File: src/rtl/button_sync_bank.sv
// Bank of N independent button conditioners: a synchroniser chain, a debounce
// filter and a press / auto-repeat pulse FSM per channel.
module button_sync_bank #(
    parameter int N            = 4,
    parameter int SYNC_STAGES  = 2,
    parameter int DEBOUNCE     = 4,
    parameter int REPEAT_DELAY = 16,
    parameter int REPEAT_RATE  = 8
) (
    input  logic         Clk,
    input  logic         ResetN,
    input  logic [N-1:0] Bi,
    input  logic [N-1:0] RepeatEn,
    output logic [N-1:0] Bo,
    output logic [N-1:0] Held,
    output logic         Any
);
    localparam int DB_W   = $clog2(DEBOUNCE + 1);
    localparam int RT_MAX = (REPEAT_DELAY > REPEAT_RATE) ? REPEAT_DELAY : REPEAT_RATE;
    localparam int RT_W   = $clog2(RT_MAX + 1);

    typedef enum logic [1:0] {IDLE, PRESS, HOLD, REPEAT} state_t;

    for (genvar g = 0; g < N; g++) begin : g_chan
        logic [SYNC_STAGES-1:0] r_sync;
        logic [DB_W-1:0]        r_dbCnt;
        logic                   r_held;
        logic                   w_synced;
        state_t                 r_state;
        state_t                 w_stateNext;
        logic [RT_W-1:0]        r_timer;
        logic [RT_W-1:0]        w_timerNext;
        logic [RT_W-1:0]        w_timerInc;
        logic                   r_bo;
        logic                   w_boNext;

        assign w_synced = r_sync[SYNC_STAGES-1];

        // Held only flips after DEBOUNCE consecutive disagreeing samples.
        always_ff @(posedge Clk) begin
            if (!ResetN) begin
                r_sync  <= '0;
                r_dbCnt <= '0;
                r_held  <= 1'b0;
            end else begin
                r_sync <= {r_sync[SYNC_STAGES-2:0], Bi[g]};
                if (w_synced == r_held) begin
                    r_dbCnt <= '0;
                end else if (r_dbCnt >= DB_W'(DEBOUNCE - 1)) begin
                    r_dbCnt <= '0;
                    r_held  <= ~r_held;
                end else begin
                    r_dbCnt <= r_dbCnt + DB_W'(1);
                end
            end
        end

        always_ff @(posedge Clk) begin
            if (!ResetN) begin
                r_state <= IDLE;
                r_timer <= '0;
                r_bo    <= 1'b0;
            end else begin
                r_state <= w_stateNext;
                r_timer <= w_timerNext;
                r_bo    <= w_boNext;
            end
        end

        assign w_timerInc = (r_timer >= RT_W'(RT_MAX)) ? r_timer : r_timer + RT_W'(1);

        // The !r_bo guards keep at least one low cycle between pulses.
        always_comb begin
            w_stateNext = r_state;
            w_timerNext = r_timer;
            w_boNext    = 1'b0;
            if (!r_held) begin
                w_stateNext = IDLE;
                w_timerNext = '0;
            end else begin
                case (r_state)
                    IDLE: begin
                        w_stateNext = PRESS;
                        w_timerNext = '0;
                        w_boNext    = 1'b1;
                    end
                    PRESS: begin
                        w_stateNext = HOLD;
                        w_timerNext = RepeatEn[g] ? w_timerInc : '0;
                    end
                    HOLD: begin
                        if (!RepeatEn[g]) begin
                            w_timerNext = '0;
                        end else if (w_timerInc >= RT_W'(REPEAT_DELAY) && !r_bo) begin
                            w_stateNext = REPEAT;
                            w_timerNext = '0;
                            w_boNext    = 1'b1;
                        end else begin
                            w_timerNext = w_timerInc;
                        end
                    end
                    REPEAT: begin
                        if (!RepeatEn[g]) begin
                            w_stateNext = HOLD;
                            w_timerNext = '0;
                        end else if (w_timerInc >= RT_W'(REPEAT_RATE) && !r_bo) begin
                            w_timerNext = '0;
                            w_boNext    = 1'b1;
                        end else begin
                            w_timerNext = w_timerInc;
                        end
                    end
                    default: begin
                        w_stateNext = IDLE;
                        w_timerNext = '0;
                    end
                endcase
            end
        end

        assign Bo[g]   = r_bo;
        assign Held[g] = r_held;
    end

    assign Any = |Bo;

endmodule

File: config.mk
export PLATFORM = asap7
export DESIGN_NAME = button_sync_bank
export DESIGN_NICKNAME = d
export VERILOG_FILES = /design/src/rtl/button_sync_bank.sv
export SDC_FILE = /design/constraint.sdc
export NUM_CORES = 1
export LEC_CHECK = 0
export CAP_MARGIN = 0
export CORE_MARGIN = 0.5
export CORE_UTILIZATION = 60
export CORNER = WC
export CTS_CLUSTER_SIZE = 30
export DETAILED_ROUTE_END_ITERATION = 10
export DONT_BUFFER_PORTS = 1
export PLACE_DENSITY = 0.78
export SLEW_MARGIN = 40
export SYNTH_ARGS = -nofsm -noshare
export SYNTH_HDL_FRONTEND = slang
export SYNTH_SLANG_ARGS = --single-unit
File: constraint.sdc
# times in ps, capacitances in fF
create_clock -name Clk -period 370 [get_ports Clk]
set_input_delay 18.5 -clock Clk [delete_from_list [all_inputs] [get_ports Clk]]
set_output_delay 18.5 -clock Clk [all_outputs]
set_load 5 [all_outputs]
==> flow_metrics.py, run 1 <==
metrics = {
    "timing": {
        "finalSetupViolCount": 0,
        "fin_skew_ps": 10.9,
        "finalHoldViolCount": 0,
        "slew_headroom": 0.643,
        "layout_setup_ws_ps": 17.9,
        "rsz0062_at_grt": "false",
        "tns_ps": 0,
        "worst_pin_slew_ps": 114,
        "maxSlewViolCount": 0,
        "period_needed_ps": 352,
        "fmax_mhz": 2840,
        "fin_crit_sh": 0.952,
    },
    "final_layout": {
        "drive_gt1_frac": 0.459,
        "syn2layout_area_growth_pct": 10.4,
        "num_antenna_cells": 0,
        "fin_cells": 346,
        "fin_nets": 299,
        "fill_cells": 285,
        "final_area_um2": 40.3,
    },
    "placement": {
        "pre_cts_slack_ps": 57.5,
        "dp_cells": 306,
        "gp_congestion": 0.563,
        "place.detailed.hpwl_um": 314,
        "io_buffer_count": 0,
        "dpl_cell_area_um2": 36.7,
    },
    "routing": {
        "wl_per_cell_um": 1.28,
        "remaining_drc_errors": 0,
        "wirelength_um": 442,
        "vias": 2111,
        "drt-initial-drc-count": 35,
        "routed_via_density": 6.10,
        "ant_nets": 0,
        "dr.pass1.iters": 4,
    },
    "synthesis": {
        "synth_commonest_cells": "56 x DFFHQNx1, 25 x AND2x2, 20 x BUFx2",
        "yosysWarnings": 1,
        "synth_area_um2": 36.5,
        "avgSynthCellArea_um2": 0.138,
        "synthCells": 265,
        "synth_top_area_cell": "DFFHQNx1",
        "yosys-top-cells-area": "DFFHQNx1 45%, AND2x2 6.0%, XOR2x2 5.7%, OA211x2 4.8%, AND3x1 4.6%",
        "synthDistinctLibCells": 27,
        "synth-main-ff-cell": "DFFHQNx1",
        "yosysTopAreaCellShare": 0.447,
        "yosys_register_bits": 56,
        "ys_seq_area_frac": 0.447,
        "yosys.cell_count.top_type": "DFFHQNx1",
        "synthArstFlopShare": 0,
    },
    "floorplanning": {
        "die_h_um": 8.80,
        "placement_rows": 28,
        "core_um2": 58.4,
        "die_w_um": 8.80,
        "initial_core_util": 0.625,
        "dieArea_um2": 77.4,
        "io_pins": 19,
    },
    "clock_tree": {
        "clkTransAtPathRegs_ps": 79,
        "htreeDepth": 2,
        "cts_buffer_depth": 2,
        "cts-root-buf": "BUFx2",
        "numCtsBuffers": 5,
        "cts_num_sinks": 56,
        "tritoncts": "built",
        "cts_resized": 0,
        "clkLatencyLatePin_ps": 90,
    },
    "power_and_ir_drop": {
        "p_per_area_mw_per_mm2": 6300,
        "ir_drop_uv": 2380,
        "total_power_uw": 254,
        "leakagePower_uw": 0.547,
    },
    "critical_path": {
        "crit_family": "simple AND/OR/NAND/NOR gates",
        "r2r_setup_slack_ps": 18,
        "crit_slowest_cell": "DFFHQNx1",
        "crit_path_start_kind": "register",
        "cp_num_buf_inv": 2,
        "crit_fanout": 6,
        "arrival_ps": 432,
        "cp_cell_sequence": "NAND2x1 -> AND3x1 -> AND2x2 -> BUFx2 -> AND3x1 -> BUFx2",
        "critPathKind": "register to register",
        "endpoint_kind": "register",
        "critPathMaxStageDelay_ps": 125,
        "required_ps": 450,
    },
    "grt": {
        "grt_pass1_wl_um": 775,
        "grt_max_degree": 25,
        "grt_overflow_total": 0,
        "grt_usage": 0.0774,
        "grt_pass1_vias": 1998,
    },
    "run_status": {
        "status": "finished, final reports clean",
    },
    "hold_path": {
        "holdCritPathClass": "primary input to register",
    },
    "job": {
        "cap_viol_max_count": 0,
    },
}
## final cells by class
type | count | area [um^2] | area share
Clock inverter | 1 | 0.321 | 0.00796
Clock buffer | 7 | 1.01 | 0.0250
Multi-Input combinational cell | 158 | 16.7 | 0.415
Timing Repair Buffer | 39 | 2.84 | 0.0705
Tap cell | 56 | 1.63 | 0.0405
Sequential cell | 56 | 16.3 | 0.405
Tie cell | 4 | 0.175 | 0.00434
Inverter | 25 | 1.27 | 0.0315
## cell usage in the layout, fill, tap and decap left out, types with 9 or more instances in the layout
cell,synthesis,routed
OAI21x1,12,12
AND2x2,25,25
XOR2x2,13,13
OR3x1,9,9
NAND2x1,17,17
OA21x2,9,9
DFFHQNx1,56,56
BUFx2,20,44
OA211x2,15,15
INVx1,17,17
AND3x1,19,19
## state kept, by name (all words and copies together), names as in the netlist
| register | cells |
|---|---|
| g_chan.r_state | 8 |
| g_chan.r_sync | 8 |
| g_chan.r_bo | 4 |
| g_chan.r_timer | 20 |
| g_chan.r_held | 4 |
| g_chan.r_dbCnt | 12 |
## worst reg2reg max path: stages (launching register included)
cell and delay [ps]:
DFFHQNx1 125, NAND2x1 42, AND3x1 46, AND2x2 34
BUFx2 32, AND3x1 37, BUFx2 27
## worst paths after layout
path / from / end / cells after the start
setup / recovery: g_chan[3].r_state[0] / g_chan[3].r_timer[0] / 6
hold / removal: RepeatEn[0] / g_chan[0].r_timer[3] / 4
hold reg to reg: g_chan[3].r_sync[0] / g_chan[3].r_sync[1] / 2
setup reg to reg: g_chan[3].r_state[0] / g_chan[3].r_timer[0] / 6
## repair_timing
| action | CTS | global route |
|---|---|---|
| hold buffers | 32 | 0 |
| setup buffers | 0 | 0 |
| endpoints found under the hold margin | 52 | 0 |
## through the flow
step	util	hold WS, ps
after floorplan	-	24.5
after global placement	0.628	28.1
after detailed placement	0.628	28.3
after CTS	0.691	3.12
after global routing	0.691	1.21
final	0.691	7.35
## routing by layer
metal / vias to the layer above / routed length, um / share of wire / GRT usage
M7: - / 0 / 0 / 0
M2: 1123 / 186 / 0.42 / 0.168
M3: 64 / 219 / 0.50 / 0.156
M5: 0 / 13 / 0.029 / 0.0264
M4: 18 / 22 / 0.050 / 0.0263
M1: 906 / - / - / -
M6: 0 / 0 / 0 / 0
## report_power, final
group          total [uW]  internal, uW  switching (uW)
clock                88.6          43.2            45.5
combinational        18.7          9.83            8.50
sequential            147           143            3.13
## cell families after synthesis
group,synth area share
AOI/OAI and AO/OA,0.142
and+or+nand+nor,0.233
DFF,0.447
other,0.00120
xor gates and xnor gates,0.0835
buffers and inverters,0.0931
Power figures use the tool's default switching activity.
==> run 2, diff against run 1 <==
--- a/config.mk
+++ b/config.mk
@@ -5,6 +5,7 @@
 export SDC_FILE = /design/constraint.sdc
 export NUM_CORES = 1
 export LEC_CHECK = 0
+export ABC_AREA = 1
 export CAP_MARGIN = 0
 export CORE_MARGIN = 0.5
 export CORE_UTILIZATION = 60
==> run 2 against run 1 <==
Against the previous run: global-route usage hardly changed; highest routed layer unchanged; routed wire length down 0.90%; non-clock buffer count down 5; final cell count grew 5.8%; largest cell class unchanged; critical path depth is 4 lower.
==> flow_metrics.py, run 2 <==
metrics = {
    "critical_path": {
        "crit_path_start_kind": "register",
        "critPathMaxStageDelay_ps": 115,
        "critPathKind": "register to primary output",
        "cp_cell_sequence": "INVx2 -> OR4x1",
        "arrival_ps": 334,
        "required_ps": 352,
        "crit_fanout": 3,
        "endpoint_kind": "primary output",
        "crit_slowest_cell": "DFFHQNx1",
        "crit_family": "flip-flops",
        "r2r_setup_slack_ps": 40,
        "cp_num_buf_inv": 1,
    },
    "final_layout": {
        "layout_commonest_cell": "DFFHQNx1",
        "largestRegisters": "g_chan.r_timer: 20 flops, g_chan.r_dbCnt: 12 flops",
        "largest_reg_flops": 20,
        "regMostFlops": "g_chan.r_timer",
        "fin_nets": 319,
        "layout_common_cells": "56 x DFFHQNx1, 39 x BUFx2, 34 x INVx1, 29 x NOR2x1",
        "num_antenna_cells": 0,
        "drive_gt1_frac": 0.290,
        "syn2layout_area_growth_pct": 10.5,
    },
    "routing": {
        "routed_via_density": 5.67,
        "ant_nets": 0,
        "drt-initial-drc-count": 32,
        "remaining_drc_errors": 0,
        "wl_per_cell_um": 1.20,
        "wirelength_um": 438,
        "vias": 2074,
        "dr.pass1.iters": 2,
    },
    "grt": {
        "use_m2": 0.161,
        "grt_use_m3": 0.161,
        "grt_usage": 0.0778,
        "grt_pass1_vias": 2041,
        "grt_overflow_total": 0,
        "grt_max_degree": 17,
        "use_m4": 0.0281,
        "grt_pass1_wl_um": 775,
        "top_usage_layer": "M3",
    },
    "placement": {
        "io_buffer_count": 0,
        "place.detailed.hpwl_um": 335,
        "gp_congestion": 0.519,
        "pre_cts_slack_ps": 52.5,
    },
    "timing": {
        "tns_ps": 0,
        "slew_headroom": 0.639,
        "finalHoldViolCount": 0,
        "rsz0062_at_grt": "false",
        "fmax_mhz": 2840,
        "layout_setup_ws_ps": 17.6,
        "worst_pin_slew_ps": 116,
        "finalSetupViolCount": 0,
        "fin_crit_sh": 0.953,
        "period_needed_ps": 352,
        "maxSlewViolCount": 0,
        "fin_skew_ps": 10.3,
    },
    "floorplanning": {
        "placement_rows": 28,
        "initial_core_util": 0.631,
        "dieArea_um2": 78.6,
        "die_w_um": 8.86,
        "io_pins": 19,
        "core_um2": 58.8,
        "die_h_um": 8.86,
    },
    "clock_tree": {
        "cts_num_sinks": 56,
        "clkLatencyLatePin_ps": 88,
        "cts-root-buf": "BUFx2",
        "tritoncts": "built",
        "clkTransAtPathRegs_ps": 74,
        "cts_buffer_depth": 2,
        "numCtsBuffers": 5,
        "cts_setup_buffers": 0,
        "htreeDepth": 2,
    },
    "synthesis": {
        "ys_seq_area_frac": 0.440,
        "synthDistinctLibCells": 30,
        "yosys.cell_count.top_type": "DFFHQNx1",
        "synth_area_um2": 37.1,
        "synth-main-ff-cell": "DFFHQNx1",
        "synthCells": 279,
        "synth_top_area_cell": "DFFHQNx1",
        "yosysTopAreaCellShare": 0.440,
        "avgSynthCellArea_um2": 0.133,
        "yosys.area_share.simple": 0.251,
        "yosys-top-cells-area": "DFFHQNx1 44%, AOI21x1 7.9%, NOR2x1 6.8%, NAND2x1 5.9%, OAI21x1 4.7%",
        "synth_xor_area_frac": 0.0475,
        "synth_commonest_cells": "56 x DFFHQNx1, 35 x INVx1, 29 x NOR2x1",
        "synthArstFlopShare": 0,
        "yosysWarnings": 1,
        "synth_compound_area_frac": 0.172,
        "synthAdderAreaFrac": 0,
        "yosys_register_bits": 56,
        "synth_comb_area_leader": "simple AND/OR/NAND/NOR gates",
    },
    "power_and_ir_drop": {
        "total_power_uw": 239,
        "leakagePower_uw": 0.481,
        "p_per_area_mw_per_mm2": 5830,
        "ir_drop_uv": 1650,
    },
    "run_status": {
        "status": "finished, final reports clean",
    },
    "job": {
        "cap_viol_max_count": 0,
    },
    "hold_path": {
        "holdCritPathClass": "primary input to register",
    },
}
-- run 2: cell types whose count changed in the layout (fill, tap and decap cells not counted), moves of 6 or more --
cell     before  now
NOR2x1        3   29
AOI21x1       3   25
INVx1        17   34
OA211x2      15    0
AND2x2       25   14
OR3x1         9    0
NAND2x1      17   25
XOR2x2       13    6
AND3x1       19   13
-- run 2: layer usage --
metal / up-vias / wire length (um)
M7: - / 0
M1: 916 / -
M3: 63 / 228
M2: 1081 / 169
M4: 14 / 29
M5: 0 / 11
M6: 0 / 0
-- run 2: worst min-delay path: stages --
cell	delay, ps
BUFx2	23
BUFx2	29
BUFx2	30
OAI21x1	17
NOR2x1	15
-- run 2: cell type report --
type                    instances  area, um^2
fillers                       303        17.8
multi-input cells             165        17.4
flip-flops and latches         56        16.3
repair buffers                 34        2.48
inverters                      43        2.07
well taps                      56        1.63
clock buffers                   8       0.889
tie cells                       4       0.175
-- run 2: kinds of logic (layout without fill, tap and decap cells) --
logic type,after synthesis,after routing
flops,56,56
buf+inv,57,85
xor+xnor,11,11
other cells,1,4
compound gates,57,57
simple gates,97,97
-- run 2: path summary, 6_finish.rpt --
path | start | end | depth (start not counted)
setup / recovery | g_chan[3].r_bo | Any | 2
setup reg to reg | g_chan[1].r_timer[0] | g_chan[1].r_timer[2] | 6
hold reg to reg | g_chan[3].r_sync[0] | g_chan[3].r_sync[1] | 1
hold / removal | RepeatEn[0] | g_chan[0].r_timer[1] | 5
-- run 2: power breakdown --
part           leakage, uW  switching, uW  internal, uW  total [uW]
registers            0.147           2.92           143         146
clock network       0.0151           41.1          32.6        73.7
logic                0.319           10.0          8.67        19.0
-- run 2: timing repair --
action                     CTS  global route
setup endpoints to repair    1             0
resized for setup            1             0
hold endpoints to repair    52             1
hold buffers                31             1
-- run 2: metrics by stage --
step | hold slack, ps | cells | util | cell area [um^2]
4_1_cts | 1.32 | 365 | 0.696 | 40.9
3_3_place_gp | 23.3 | 326 | 0.643 | 37.8
6_report | 10.8 | 366 | 0.698 | 41.0
5_1_grt | 4.63 | 366 | 0.698 | 41.0
3_5_place_dp | 23.8 | 326 | 0.643 | 37.8
2_1_floorplan | 22.7 | 282 | - | 37.2
==> run 3, diff against run 2 <==
==> constraint.sdc (replaced) <==
# times in ps, capacitances in fF
create_clock -name Clk -period 430 [get_ports Clk]
set_input_delay 86 -clock Clk [delete_from_list [all_inputs] [get_ports Clk]]
set_output_delay 86 -clock Clk [all_outputs]
set_load 5 [all_outputs]
==> run 3 against run 2 <==
Against the previous run: power fell by 21%; cell area down 4.9%; clock skew decreased by 1.6 ps; combinational power shrank 30%; count of clock-buffer cells in the layout unchanged; final cell count down 6.6%; via count down 4.4%; largest power group unchanged; critical path depth unchanged; critical path type unchanged; largest cell class unchanged.
==> flow_metrics.py, run 3 (synthesized netlist as in run 2, its figures left out) <==
metrics = {
    "run_status": {
        "status": "finished, final reports clean",
    },
    "routing": {
        "drt-m2-wl_um": 175,
        "routed_via_density": 5.80,
        "wl_per_cell_um": 1.23,
        "drt-initial-drc-count": 21,
        "wl_m4_um": 21,
        "dr_wl_m3_um": 214,
        "remaining_drc_errors": 0,
        "dr.pass1.iters": 2,
        "vias": 1982,
        "wirelength_um": 421,
        "ant_nets": 0,
    },
    "grt": {
        "grt_usage": 0.0744,
        "grt_max_degree": 16,
        "grt_overflow_total": 0,
        "grt_pass1_wl_um": 749,
        "grt_pass1_vias": 1876,
    },
    "critical_path": {
        "cp_num_buf_inv": 1,
        "crit_fanout": 3,
        "crit_family": "flip-flops",
        "r2r_setup_slack_ps": 96,
        "reg2reg_depth": 7,
        "endpoint_kind": "primary output",
        "rr_endpoint": "g_chan[2].r_bo",
        "critPathKind": "register to primary output",
        "r2r_start": "g_chan[2].r_timer[0]",
        "crit_slowest_cell": "DFFHQNx1",
        "critPathMaxStageDelay_ps": 112,
        "cp_cell_sequence": "INVx2 -> OR4x1",
        "required_ps": 344,
        "arrival_ps": 328,
        "crit_path_start_kind": "register",
    },
    "timing": {
        "fmax_mhz": 2410,
        "tns_ps": 0,
        "fin_crit_sh": 0.964,
        "fin_skew_ps": 8.68,
        "maxSlewViolCount": 0,
        "layout_setup_ws_ps": 15.6,
        "period_needed_ps": 414,
        "finalHoldViolCount": 0,
        "slew_headroom": 0.622,
        "finalSetupViolCount": 0,
        "worst_pin_slew_ps": 121,
        "rsz0062_at_grt": "false",
    },
    "final_layout": {
        "layout_commonest_cell": "DFFHQNx1",
        "final_core_util": 0.664,
        "regMostFlops": "g_chan.r_timer",
        "syn2layout_area_growth_pct": 5.15,
        "fin_cells": 342,
        "largestRegisters": "g_chan.r_timer: 20 flops, g_chan.r_dbCnt: 12 flops",
        "layout_common_cells": "56 x DFFHQNx1, 33 x INVx1, 29 x NOR2x1, 25 x AOI21x1, 25 x NAND2x1",
        "fin_nets": 295,
        "drive_gt1_frac": 0.234,
        "largest_reg_flops": 20,
        "num_antenna_cells": 0,
    },
    "clock_tree": {
        "numCtsBuffers": 5,
        "tritoncts": "built",
        "cts_buffer_depth": 2,
        "clkTransAtPathRegs_ps": 69,
        "cts-root-buf": "BUFx2",
        "htreeDepth": 2,
        "cts_num_sinks": 56,
        "clkLatencyLatePin_ps": 85,
    },
    "floorplanning": {
        "core_um2": 58.8,
        "initial_core_util": 0.631,
        "io_pins": 19,
        "die_h_um": 8.86,
        "die_w_um": 8.86,
        "placement_rows": 28,
        "dieArea_um2": 78.6,
    },
    "power_and_ir_drop": {
        "leakagePower_uw": 0.447,
        "pwr-share-seq": 0.665,
        "intPower_uw": 145,
        "total_power_uw": 189,
        "power.combinational.fraction": 0.070,
        "p_per_area_mw_per_mm2": 4850,
        "sw_frac_of_total": 0.232,
        "power.share.clock": 0.264,
        "ir_drop_uv": 1280,
        "p_switching_uw": 43.9,
    },
    "hold_path": {
        "hold_end": "g_chan[0].r_state[1]",
        "worstHoldStart": "ResetN",
        "whs_path_depth": 1,
        "holdCritPathClass": "primary input to register",
    },
    "placement": {
        "gp_congestion": 0.537,
        "place.detailed.hpwl_um": 322,
        "io_buffer_count": 0,
        "pre_cts_slack_ps": 95.2,
        "dp_cells": 324,
    },
    "job": {
        "cap_viol_max_count": 0,
    },
}
-- run 3: cell types whose count changed in the layout (fill, tap and decap cells not counted) --
cell    change
BUFx2      -22
INVx2       +1
BUFx10      -2
INVx1       -1
-- run 3: cell type report --
cell class | instances | area [um^2]
fill | 321 | 19.8
multi-input combinational | 165 | 17.4
sequential | 56 | 16.3
inverter | 43 | 2.08
tap | 56 | 1.63
timing repair buffer | 10 | 0.729
clock buffer | 8 | 0.627
tie | 4 | 0.175
-- run 3: how the worst max path moves through the flow --
stage	startpoint	end	slack (ps)	cells after the start
detailed placement	g_chan[0].r_bo	Any	95	2
global placement	g_chan[0].r_bo	Any	98	2
CTS	g_chan[0].r_bo	Any	6	2
floorplan	g_chan[2].r_timer[0]	g_chan[2].r_bo	126	7
finish	g_chan[3].r_bo	Any	16	2
global route	g_chan[3].r_bo	Any	0.7	2
-- run 3: metrics by stage --
step / cell area [um^2] / hold WS [ps]
detailed placement: 37.6 / 72.7
finish: 39.0 / 10.8
CTS: 38.9 / 8.07
floorplan: 37.2 / 71.6
global route: 39.0 / 2.95
global placement: 37.6 / 72.3
-- run 3: repair_timing --
action,in CTS,in global routing
hold buffers,9,0
setup endpoints to repair,1,1
setup buffers,0,1
endpoints found under the hold margin,9,0
gates resized for setup,2,0
-- run 3: power by group through the flow --
stage	clock [uW]	sequential [uW]	combinational (uW)
floorplan	0	131	12.7
global placement	0	131	12.0
detailed placement	0	131	12.1
CTS	52.0	126	13.2
global route	54.4	126	13.9
finish	50.0	126	13.3
-- run 3: metal layers --
layer	share of wire	vias to the layer above	GRT usage
M4	0.050	13	0.0281
M1	-	868	-
M7	0	-	0
M5	0.024	0	0.0232
M2	0.42	1052	0.167
M6	0	0	0
M3	0.51	49	0.146
